`src/rtl/bw_ioslave_dlx.sv`:
```
// Multi-channel DQS slave delay line: oversampled tap line with glitch-free tap switching.
// Optional per-channel signed trim of the target tap is enabled by BW_IOSLAVE_DL_TRIM_EN.
module bw_ioslave_dlx #(
  parameter int NCH    = 4,
  parameter int CODE_W = 5,
  parameter int DEPTH  = 32,
  parameter int SEL_W  = 5,
  parameter int SHIFT  = 0,
  parameter int TMO    = 64,
  parameter int TRIM_W = 3
) (
  input  logic              clk,
  input  logic              rst_l,
  input  logic [NCH-1:0]    dqs_in,
  input  logic [CODE_W-1:0] lpf_out,
  input  logic              strobe,
  input  logic              se,
  input  logic              si,
  output logic [NCH-1:0]    dqs_out,
  output logic              so,
  output logic [NCH-1:0]    upd_done,
  output logic [NCH-1:0]    upd_tmo
`ifdef BW_IOSLAVE_DL_TRIM_EN
  ,
  input  logic [NCH*TRIM_W-1:0] trim
`endif
);

  localparam int CNT_W = (TMO > 1) ? $clog2(TMO) : 1;
  localparam int CH_W  = NCH * SEL_W;

  typedef enum logic {IDLE, PEND} st_e;

  logic [DEPTH-1:0]  line_q  [NCH];
  logic [SEL_W-1:0]  sel_q   [NCH];
  logic [SEL_W-1:0]  sel_d   [NCH];
  logic [CNT_W-1:0]  tmo_q   [NCH];
  logic [CNT_W-1:0]  tmo_d   [NCH];
  st_e               state_q [NCH];
  st_e               state_d [NCH];
  logic [SEL_W-1:0]  tgt     [NCH];
  logic [NCH-1:0]    quiet;
  logic [CODE_W-1:0] code_q, code_d;
  logic [NCH-1:0]    dqs_q;
  logic [NCH-1:0]    done_q, done_d;
  logic [NCH-1:0]    tflag_q, tflag_d;
  logic              so_q, so_d;
  logic [CH_W-1:0]   chain, chain_sh;
  logic              cap;

  function automatic logic [SEL_W-1:0] sat_tap(input logic signed [31:0] v);
    if (v < 0)
      return '0;
    else if (v > DEPTH - 1)
      return SEL_W'(DEPTH - 1);
    else
      return v[SEL_W-1:0];
  endfunction

  function automatic logic signed [31:0] trim_of(input int c);
    logic signed [TRIM_W-1:0] tr;
`ifdef BW_IOSLAVE_DL_TRIM_EN
    tr = trim[c*TRIM_W +: TRIM_W];
`else
    tr = '0;
    if (c < 0) tr = '1;
`endif
    return 32'(tr);
  endfunction

  always_comb begin
    cap      = strobe & ~se;
    code_d   = cap ? lpf_out : code_q;
    chain    = '0;
    for (int c = 0; c < NCH; c++)
      chain[c*SEL_W +: SEL_W] = sel_q[c];
    chain_sh = {chain[CH_W-2:0], si};
    so_d     = chain[CH_W-1];
    for (int c = 0; c < NCH; c++) begin
      logic signed [31:0] base;
      logic [SEL_W-1:0]   lo, hi;
      logic               cur;
      base       = signed'(32'(code_q >> SHIFT));
      tgt[c]     = sat_tap(base + trim_of(c));
      lo         = (tgt[c] < sel_q[c]) ? tgt[c] : sel_q[c];
      hi         = (tgt[c] < sel_q[c]) ? sel_q[c] : tgt[c];
      cur        = line_q[c][sel_q[c]];
      quiet[c]   = 1'b1;
      for (int i = 0; i < DEPTH; i++)
        if (i >= int'(lo) && i <= int'(hi) && line_q[c][i] != cur)
          quiet[c] = 1'b0;

      state_d[c] = state_q[c];
      sel_d[c]   = sel_q[c];
      tmo_d[c]   = tmo_q[c];
      done_d[c]  = 1'b0;
      tflag_d[c] = tflag_q[c];
      if (se) begin
        // Scan shifts the selection registers; everything else holds.
        sel_d[c] = chain_sh[c*SEL_W +: SEL_W];
      end else begin
        if (state_q[c] == PEND) begin
          if (tgt[c] == sel_q[c]) begin
            state_d[c] = IDLE;
            done_d[c]  = 1'b1;
          end else if (quiet[c]) begin
            sel_d[c]   = tgt[c];
            state_d[c] = IDLE;
            done_d[c]  = 1'b1;
          end else if (tmo_q[c] == CNT_W'(TMO - 1)) begin
            sel_d[c]   = tgt[c];
            state_d[c] = IDLE;
            done_d[c]  = 1'b1;
            tflag_d[c] = 1'b1;
          end else begin
            tmo_d[c] = tmo_q[c] + CNT_W'(1);
          end
        end
        // A capture in the same cycle as an apply re-arms with the new code.
        if (cap) begin
          state_d[c] = PEND;
          tmo_d[c]   = '0;
          tflag_d[c] = 1'b0;
        end
      end
    end
  end

  // Stage p0: tap line and registered tap read
  always_ff @(posedge clk or negedge rst_l) begin
    if (!rst_l) begin
      for (int c = 0; c < NCH; c++) line_q[c] <= '0;
      dqs_q <= '0;
    end else begin
      for (int c = 0; c < NCH; c++) begin
        line_q[c] <= {line_q[c][DEPTH-2:0], dqs_in[c]};
        dqs_q[c]  <= line_q[c][sel_q[c]];
      end
    end
  end

  // Stage p1: update control state and scan chain
  always_ff @(posedge clk or negedge rst_l) begin
    if (!rst_l) begin
      for (int c = 0; c < NCH; c++) begin
        sel_q[c]   <= '0;
        tmo_q[c]   <= '0;
        state_q[c] <= IDLE;
      end
      code_q  <= '0;
      done_q  <= '0;
      tflag_q <= '0;
      so_q    <= 1'b0;
    end else begin
      for (int c = 0; c < NCH; c++) begin
        sel_q[c]   <= sel_d[c];
        tmo_q[c]   <= tmo_d[c];
        state_q[c] <= state_d[c];
      end
      code_q  <= code_d;
      done_q  <= done_d;
      tflag_q <= tflag_d;
      so_q    <= so_d;
    end
  end

  assign dqs_out  = dqs_q;
  assign upd_done = done_q;
  assign upd_tmo  = tflag_q;
  assign so       = so_q;

endmodule

```
`config.mk`:
```
export PLATFORM = asap7
export DESIGN_NAME = bw_ioslave_dlx
export DESIGN_NICKNAME = d
export VERILOG_FILES = /design/src/rtl/bw_ioslave_dlx.sv
export SDC_FILE = /design/constraint.sdc
export NUM_CORES = 1
export LEC_CHECK = 0
export BUFFER_PORTS_ARGS = -buffer_cell BUFx2_ASAP7_75t_R
export CAP_MARGIN = 20
export CORE_ASPECT_RATIO = 1.75
export CORE_MARGIN = 2
export CORE_UTILIZATION = 60
export CORNER = TC
export DETAILED_ROUTE_END_ITERATION = 16
export PLACE_DENSITY_LB_ADDON = 0.05
export SYNTH_ARGS = -nofsm -noshare
export SYNTH_HDL_FRONTEND = slang
export SYNTH_SLANG_ARGS = --single-unit
```
`constraint.sdc`:
```
# times in ps, capacitances in fF
create_clock -name clk -period 785 [get_ports clk]
set_input_delay 78.5 -clock clk [delete_from_list [all_inputs] [get_ports clk]]
set_output_delay 78.5 -clock clk [all_outputs]
set_load 3 [all_outputs]
```
==> results of run 1 <==
[flip-flops by register name (all words and copies together) (netlist names)]
register and count:
state_q 4, tmo_q 24, dqs_out 4, upd_tmo 4
chain 20, line_q 128, so 1, upd_done 4
code_q 5
[cell families after synthesis]
family | Yosys count | synth area share
buf+inv | 319 | 0.0818
xor+xnor | 78 | 0.0553
flops | 194 | 0.324
compound gates | 586 | 0.305
simple gates | 579 | 0.234
other cells | 1 | 0.000192
[layer usage]
| metal | GRT usage | part of all wire | wire (µm) |
|---|---|---|---|
| M4 | 0.0179 | 0.093 | 532 |
| M7 | 0.000198 | 0 | 0 |
| M3 | 0.279 | 0.56 | 3180 |
| M6 | 0.000223 | 0 | 0 |
| M2 | 0.241 | 0.30 | 1700 |
| M5 | 0.0442 | 0.050 | 287 |
[power by group]
part | switching [mW] | internal [mW]
clock network | 0.137 | 0.174
registers | 0.0485 | 0.269
logic | 0.742 | 0.687
[Yosys cell counts (7+ instances only)]
library cell  count  share of area
DFFASRHQNx1     194           0.32
AO22x2           15         0.0096
XNOR2x2          68          0.048
OA21x2          102          0.046
AOI211x1         15          0.012
INVx1           200          0.038
AO21x1          159          0.061
OAI22x1           8         0.0051
BUFx6f            7         0.0045
BUFx2            73          0.023
AO32x1           17         0.0087
OA211x2         112          0.057
OR3x1            73          0.028
AOI21x1          35          0.018
AND4x1           38          0.017
AO211x2          10          0.010
AO221x1          23          0.015
AND3x1           76          0.029
NOR3x1            7         0.0049
OA22x2           10         0.0064
OR4x1            34          0.015
NAND2x1         126          0.049
AOI221x1          8         0.0072
BUFx3            30          0.012
NOR2x1           64          0.025
OAI21x1          13         0.0067
OA33x2            7         0.0045
OR2x2            42          0.016
AOI22x1          16          0.010
AO22x1           14         0.0081
OR5x1            17         0.0087
AND2x2           92          0.035
[final timing paths]
path                       cells past startpoint  slack, ps                     to
setup / recovery                              13         65  tmo_q[20]$_DFFE_PN0P_
hold reg to reg                                1         48   line_q[43]$_DFF_PN0_
hold / removal                                 1        0.7    line_q[6]$_DFF_PN0_
max in group asynchronous                      2        622   line_q[33]$_DFF_PN0_
min in group clk                               2         12   line_q[96]$_DFF_PN0_
setup reg to reg                              13         65  tmo_q[20]$_DFFE_PN0P_
[layout make-up]
type	count	share of cell area
sequential	194	0.301
multi-input combinational	1243	0.553
tie	194	0.0347
timing repair buffer	59	0.0202
clock inverter	11	0.00793
inverter	203	0.0365
clock buffer	21	0.0248
tap	188	0.0224
[stage by stage]
stage                     area [µm²]  instances  setup WS, ps
final                            244       2113          64.7
after CTS                        244       2113          84.2
after floorplan                  236       1950           229
after global placement           236       2077          96.6
after detailed placement         236       2077          87.2
after global routing             244       2113          50.4
==> results.yml, run 1 <==
placed_design:
  port-buffer-count: 26
  globalplace.congestion: 0.687
  dp_hpwl_um: 4310
clock_network:
  cts_root_buf: "BUFx8"
  cts_hold_buf: 4
  cts_tree: "built"
  post-cts-setup-buffers: 0
  cts_num_sinks: 194
  cts_inserted_buffers: 17
  ctsResizeCount: 0
  clock_path_buffers: 2
  path_clk_slew_ps: 17
  clock_latency_ps: 85
  htree_num_levels: 4
sta:
  worst_pin_slew_ps: 213
  finalMaxSlewViolations: 0
  clock_skew_ps: 9.10
  rsz0062_at_grt: "false"
  min_period_ps: 720
  holdWs_ps: 0.713
  setup_tns_ps: 0
  fin_crit_sh: 0.918
  slew_headroom: 0.336
  fmax_mhz: 1390
  hold_violations: 0
  setup_viol: 0
grt:
  grt_max_degree: 86
  gr-total-overflow: 0
  grt_pass1_vias: 16100
  grt.total_usage: 0.121
  grt_pass1_wl_um: 8690
final_layout:
  fin_nets: 1926
  area_growth_syn_to_layout_pct: 7.57
  diodes: 0
  multiInputGateArea_um2: 135
  seqCellArea_um2: 73.5
  final_cell_mix: "INVx1, DFFASRHQNx1, TIEHIx1"
  final_common_cell: "INVx1"
  drive_above_1_share: 0.303
  fin_util: 0.658
  nFillCells: 2067
logic_synthesis:
  netlist_area_um2: 227
  synthCells: 1757
  syn_area_per_cell_um2: 0.129
  yosys_warnings: 1
  async_flop_share: 1.00
  ys_ff_latch: 194
  synth_ff_type: "DFFASRHQNx1"
  ys_seq_area_frac: 0.324
  ys_types: 48
floorplan:
  core_um2: 371
  die_w_um: 18.7
  design.die.area_um2: 557
  ios: 27
  rows: 94
  die_height_um: 29.7
  start_util: 0.612
pwr:
  power.density_nw_per_um2: 8420
  p_total_mw: 2.06
  ir_drop_uv: 2800
  p_leak_nw: 168
routing:
  firstDrtPassIters: 4
  drt_iter0_drc: 519
  wirelength_um: 5710
  vias: 18100
  wire_per_inst_um: 2.70
  vias_per_cell: 8.58
  drc: 0
  ant_nets: 0
setup_path:
  critPathArrivalTime_ps: 781
  cp-end-kind: "flip-flop"
  cpMostUsedCell: "NAND2x1"
  max_stage_delay_ps: 117
  cp_num_buf_inv: 1
  crit_path_start_kind: "flip-flop"
  cp_data_required_time_ps: 846
  timing.setup.critical_path_class: "reg2reg"
  cp_cell_sequence: "BUFx6f -> NAND2x1 -> AOI221x1 -> OAI21x1 -> AOI211x1 -> AO21x1 -> OA211x2 -> AOI22x1 -> AND5x1 -> AND5x2 -> AOI21x1 -> NAND2x1 -> AND3x1"
  cp-startpoint: "code_q[4]$_DFFE_PN0P_"
  reg2reg_from: "code_q[4]$_DFFE_PN0P_"
  crit_fanout: 17
  slowest_stage: "DFFASRHQNx1"
  cp_top_family: "compound AO/OA/AOI/OAI gates"
outcome:
  outcome: "complete, no violations"
job:
  max_cap_viol_count: 0
worst_hold_path:
  hold_class: "in2async"
Note: power is estimated with default switching activity, not from simulation.
==> run 2: changes to the inputs <==
--- a/config.mk
+++ b/config.mk
@@ -9,5 +9,5 @@
 export CAP_MARGIN = 20
 export CORE_ASPECT_RATIO = 1.75
-export CORE_MARGIN = 2
+export CORE_MARGIN = 1
 export CORE_UTILIZATION = 60
 export CORNER = TC
==> constraint.sdc (replaced) <==
# times in ps, capacitances in fF
create_clock -name clk -period 785 [get_ports clk]
set_input_delay 78.5 -clock clk [delete_from_list [all_inputs] [get_ports clk]]
set_output_delay 78.5 -clock clk [all_outputs]
set_load 1 [all_outputs]
==> results.yml, run 2 (synthesis results as in run 1) <==
sta:
  hold_violations: 0
  setup_tns_ps: 0
  worst_pin_slew_ps: 322
  min_period_ps: 720
  rsz0062_at_grt: "false"
  finalMaxSlewViolations: 7
  clock_skew_ps: 10.1
  fmax_mhz: 1390
  slew_headroom: -0.00472
  fin_crit_sh: 0.918
  setup_viol: 0
  setup_ws_ps: 64.7
  holdWs_ps: 2.81
job:
  max_cap_viol_count: 0
routing:
  firstDrtPassIters: 6
  vias_per_cell: 8.44
  vias: 17900
  wl_m4_um: 471
  wl_m2_um: 1730
  ant_nets: 0
  drt_iter0_drc: 442
  wl_m3_um: 3250
  wire_per_inst_um: 2.71
  routed.top_layer: "M7"
  drc: 0
  wirelength_um: 5730
pwr:
  seq_power_share: 0.155
  power.density_nw_per_um2: 8370
  ir_drop_uv: 2860
  combPwrFrac: 0.696
  p_leak_nw: 168
  p_sw_mw: 0.936
  power.share.clock: 0.149
  internal-power_mw: 1.12
  p_total_mw: 2.05
  switching_share: 0.456
floorplan:
  die_height_um: 27.7
  ios: 27
  design.die.area_um2: 464
  start_util: 0.605
  die_w_um: 16.7
  core_um2: 375
  rows: 95
setup_path:
  crit_path_start_kind: "flip-flop"
  timing.setup.critical_path_class: "reg2reg"
  cp-end-kind: "flip-flop"
  reg2reg_depth: 13
  reg2reg_to: "tmo_q[20]$_DFFE_PN0P_"
  critPathArrivalTime_ps: 781
  crit_fanout: 17
  ff2ff_setup_slack_ps: 65
  cp_data_required_time_ps: 846
  reg2reg_from: "code_q[4]$_DFFE_PN0P_"
grt:
  grt_pass1_wl_um: 8710
  gr-total-overflow: 0
  grt_max_degree: 140
  grt_pass1_vias: 16100
  grt.total_usage: 0.148
final_layout:
  diodes: 0
  largest_register_ff_count: 128
  drive_above_1_share: 0.302
  final_common_cell: "INVx1"
  final_cell_mix: "INVx1, DFFASRHQNx1, TIEHIx1"
  fin_util: 0.653
  fin_nets: 1925
  regMostFlops: "line_q"
  area_growth_syn_to_layout_pct: 7.90
  stdcell_count: 2114
  design_area_um2: 245
placed_design:
  dpl.cell_count: 2078
  port-buffer-count: 26
  globalplace.congestion: 0.760
  placedInstanceArea_um2: 236
  dp_hpwl_um: 4350
  dp_slack_ps: 85.5
clock_network:
  cts_root_buf: "BUFx8"
  cts_inserted_buffers: 17
  cts_num_sinks: 194
  cts_tree: "built"
  ctsResizeCount: 0
  clock_latency_ps: 85
  clock_path_buffers: 2
  path_clk_slew_ps: 21
  htree_num_levels: 4
outcome:
  outcome: "finished, violations left"
  violations: "max-slew violations"
worst_hold_path:
  hold_class: "in2async"
run 2: cell count changes in the layout (fill, tap and decap cells not counted), moves of 2 or more:
cell	change
INVx4	+2
BUFx8	-2
CKINVDCx8	+2
CKINVDCx5p33	+3
CKINVDCx6p67	-2
INVx5	-5
BUFx3	-4
run 2: how the worst max path moves through the flow:
stage / end / depth (start not counted) / slack, ps / startpoint
2_1_floorplan: tmo_q[9]$_DFFE_PN0P_ / 15 / 229 / code_q[4]$_DFFE_PN0P_
3_3_place_gp: tmo_q[20]$_DFFE_PN0P_ / 13 / 96 / code_q[4]$_DFFE_PN0P_
3_5_place_dp: tmo_q[21]$_DFFE_PN0P_ / 13 / 86 / code_q[4]$_DFFE_PN0P_
4_1_cts: tmo_q[20]$_DFFE_PN0P_ / 13 / 83 / code_q[4]$_DFFE_PN0P_
5_1_grt: tmo_q[20]$_DFFE_PN0P_ / 13 / 51 / code_q[4]$_DFFE_PN0P_
6_report: tmo_q[20]$_DFFE_PN0P_ / 13 / 65 / code_q[4]$_DFFE_PN0P_
run 2: layout make-up:
cell class / count / area, µm²
Sequential cell: 194 / 73.5
Inverter: 203 / 8.92
Timing Repair Buffer: 58 / 5.15
Fill cell: 2063 / 130
Multi-Input combinational cell: 1243 / 135
Clock inverter: 15 / 3.19
Clock buffer: 17 / 5.31
Tap cell: 190 / 5.54
Tie cell: 194 / 8.49
run 2: routing by layer:
metal | global-route usage | up-vias
M7 | 0.00169 | -
M5 | 0.0551 | 2
M1 | - | 6390
M3 | 0.352 | 1291
M4 | 0.0165 | 188
M2 | 0.289 | 9979
M6 | 0 | 2
run 2: what timing repair did:
item | 4_1_cts | 5_1_grt
setup endpoints to repair | 0 | 0
setup buffers | 0 | 0
hold endpoints to repair | 4 | 0
hold buffers | 4 | 0
run 2: power groups by stage:
stage	registers, mW	clock network [mW]	logic (mW)
6_report	0.319	0.305	1.43
5_1_grt	0.321	0.317	1.47
4_1_cts	0.318	0.308	1.41
3_5_place_dp	0.323	0	1.40
3_3_place_gp	0.322	0	1.40
2_1_floorplan	0.295	0	1.30
run 2: worst max-delay path, stage by stage, from the launching register on:
cell	delay [ps]
DFFASRHQNx1	118
BUFx6f	51
NAND2x1	52
AOI221x1	59
OAI21x1	54
AOI211x1	81
AO21x1	39
OA211x2	39
AOI22x1	15
AND5x1	46
AND5x2	47
AOI21x1	39
NAND2x1	22
AND3x1	26
==> run 3: changes to the inputs <==
- CELL_PAD_IN_SITES_DETAIL_PLACEMENT: not set -> 0
- CELL_PAD_IN_SITES_GLOBAL_PLACEMENT: not set -> 1
- CORE_UTILIZATION: 60 -> 56
- TNS_END_PERCENT: not set -> 10
==> results.yml, run 3 (synthesis results as in run 1) <==
sta:
  fmax_mhz: 1370
  rsz0062_at_grt: "false"
  hold_violations: 0
  worst_pin_slew_ps: 214
  finalMaxSlewViolations: 0
  fin_crit_sh: 0.929
  min_period_ps: 729
  setup_viol: 0
  clock_skew_ps: 10.0
  holdWs_ps: 9.51
  setup_tns_ps: 0
  slew_headroom: 0.331
routing:
  ant_nets: 0
  drc: 0
  wl_m2_um: 1840
  wirelength_um: 5850
  wl_m3_um: 3300
  vias: 17900
  wire_per_inst_um: 2.76
  wl_m4_um: 433
  drt_iter0_drc: 464
  vias_per_cell: 8.46
  firstDrtPassIters: 6
placed_design:
  globalplace.congestion: 0.697
  port-buffer-count: 26
  dp_hpwl_um: 4420
clock_network:
  cts_num_sinks: 194
  cts_tree: "built"
  post-cts-setup-buffers: 0
  cts_root_buf: "BUFx8"
  htree_num_levels: 4
  path_clk_slew_ps: 19
  clock_latency_ps: 87
  clock_path_buffers: 2
  cts_inserted_buffers: 17
final_layout:
  regMostFlops: "line_q"
  area_growth_syn_to_layout_pct: 7.41
  drive_above_1_share: 0.302
  diodes: 0
  fin_nets: 1923
  final_cell_mix: "INVx1, DFFASRHQNx1, TIEHIx1"
  final_common_cell: "INVx1"
  largest_register_ff_count: 128
setup_path:
  slowest_stage: "DFFASRHQNx1"
  cp_data_required_time_ps: 845
  critPathArrivalTime_ps: 789
  cp-startpoint: "code_q[4]$_DFFE_PN0P_"
  ff2ff_setup_slack_ps: 56
  crit_fanout: 17
  cp_num_buf_inv: 1
  timing.setup.critical_path_class: "reg2reg"
  crit_path_start_kind: "flip-flop"
  reg2reg_from: "code_q[4]$_DFFE_PN0P_"
  reg2reg_to: "tmo_q[20]$_DFFE_PN0P_"
  cp_cell_sequence: "BUFx6f -> NAND2x1 -> AOI221x1 -> OAI21x1 -> AOI211x1 -> AO21x1 -> OA211x2 -> AOI22x1 -> AND5x1 -> AND5x2 -> AOI21x1 -> NAND2x1 -> AND3x1"
  reg2reg_depth: 13
  cp-end-kind: "flip-flop"
  cpMostUsedCell: "NAND2x1"
  worstSetupPathDepth: 13
  max_stage_delay_ps: 117
  crit_path_end: "tmo_q[20]$_DFFE_PN0P_"
  cp_top_family: "compound AO/OA/AOI/OAI gates"
grt:
  grt_pass1_wl_um: 8860
  grt_max_degree: 79
  gr-total-overflow: 0
  grt.total_usage: 0.141
  grt_pass1_vias: 15900
job:
  max_cap_viol_count: 0
floorplan:
  ios: 27
  die_height_um: 28.6
  design.die.area_um2: 494
  core_um2: 402
  die_w_um: 17.2
  start_util: 0.566
  rows: 98
pwr:
  p_total_mw: 2.04
  p_leak_nw: 167
  power.density_nw_per_um2: 8360
  ir_drop_uv: 3720
outcome:
  outcome: "complete, no violations"
worst_hold_path:
  hold_class: "in2async"
[run 3: layout make-up]
class	instances	area (µm²)
Tap cell	196	5.72
Timing Repair Buffer	56	4.74
Inverter	203	8.92
Clock inverter	11	1.81
Clock buffer	21	5.80
Multi-Input combinational cell	1243	135
Fill cell	2223	157
Tie cell	194	8.49
Sequential cell	194	73.5
[run 3: power breakdown]
| part | switching [mW] | leakage, nW | total [mW] | internal [mW] |
|---|---|---|---|---|
| combinational | 0.739 | 123 | 1.42 | 0.685 |
| sequential | 0.0517 | 33.5 | 0.320 | 0.269 |
| clock | 0.133 | 10.5 | 0.297 | 0.164 |
[run 3: how the worst min path moves through the flow]
| stage | to | slack, ps | depth (start not counted) |
|---|---|---|---|
| 6_report | line_q[9]$_DFF_PN0_ | 10 | 1 |
| 5_1_grt | line_q[0]$_DFF_PN0_ | 8 | 2 |
| 4_1_cts | line_q[32]$_DFF_PN0_ | 8 | 2 |
| 3_5_place_dp | line_q[123]$_DFF_PN0_ | 55 | 1 |
| 3_3_place_gp | line_q[40]$_DFF_PN0_ | 54 | 1 |
| 2_1_floorplan | line_q[98]$_DFF_PN0_ | 52 | 1 |
[run 3: metal layers]
layer	track usage	vias to the layer above	part of all wire
M5	0.0479	8	0.044
M3	0.328	1177	0.56
M2	0.282	10200	0.31
M7	0.00383	-	0.0036
M4	0.0184	175	0.074
M6	0.000503	8	0.00034
M1	-	6385	-
[run 3: per-stage QoR]
step / cells / utilization / setup slack (ps) / area, µm²
floorplan: 1950 / - / 229 / 236
global placement: 2082 / 0.588 / 84.7 / 236
detailed placement: 2082 / 0.588 / 75.5 / 236
CTS: 2118 / 0.608 / 73.2 / 244
global route: 2118 / 0.608 / 41.9 / 244
finish: 2118 / 0.608 / 55.9 / 244
[run 3: what timing repair did]
item	in CTS	in global routing
hold buffers	4	0
hold endpoints to repair	4	0
gates resized for setup	0	0
[run 3: worst reg2reg max path, delay by kind of cell, from the launching register on]
| kind | cells | stage delay (ps) |
|---|---|---|
| AOI/OAI and AO/OA | 7 | 336 |
| and+or+nand+nor | 5 | 202 |
| DFF | 1 | 117 |
| buffers and inverters | 1 | 52 |
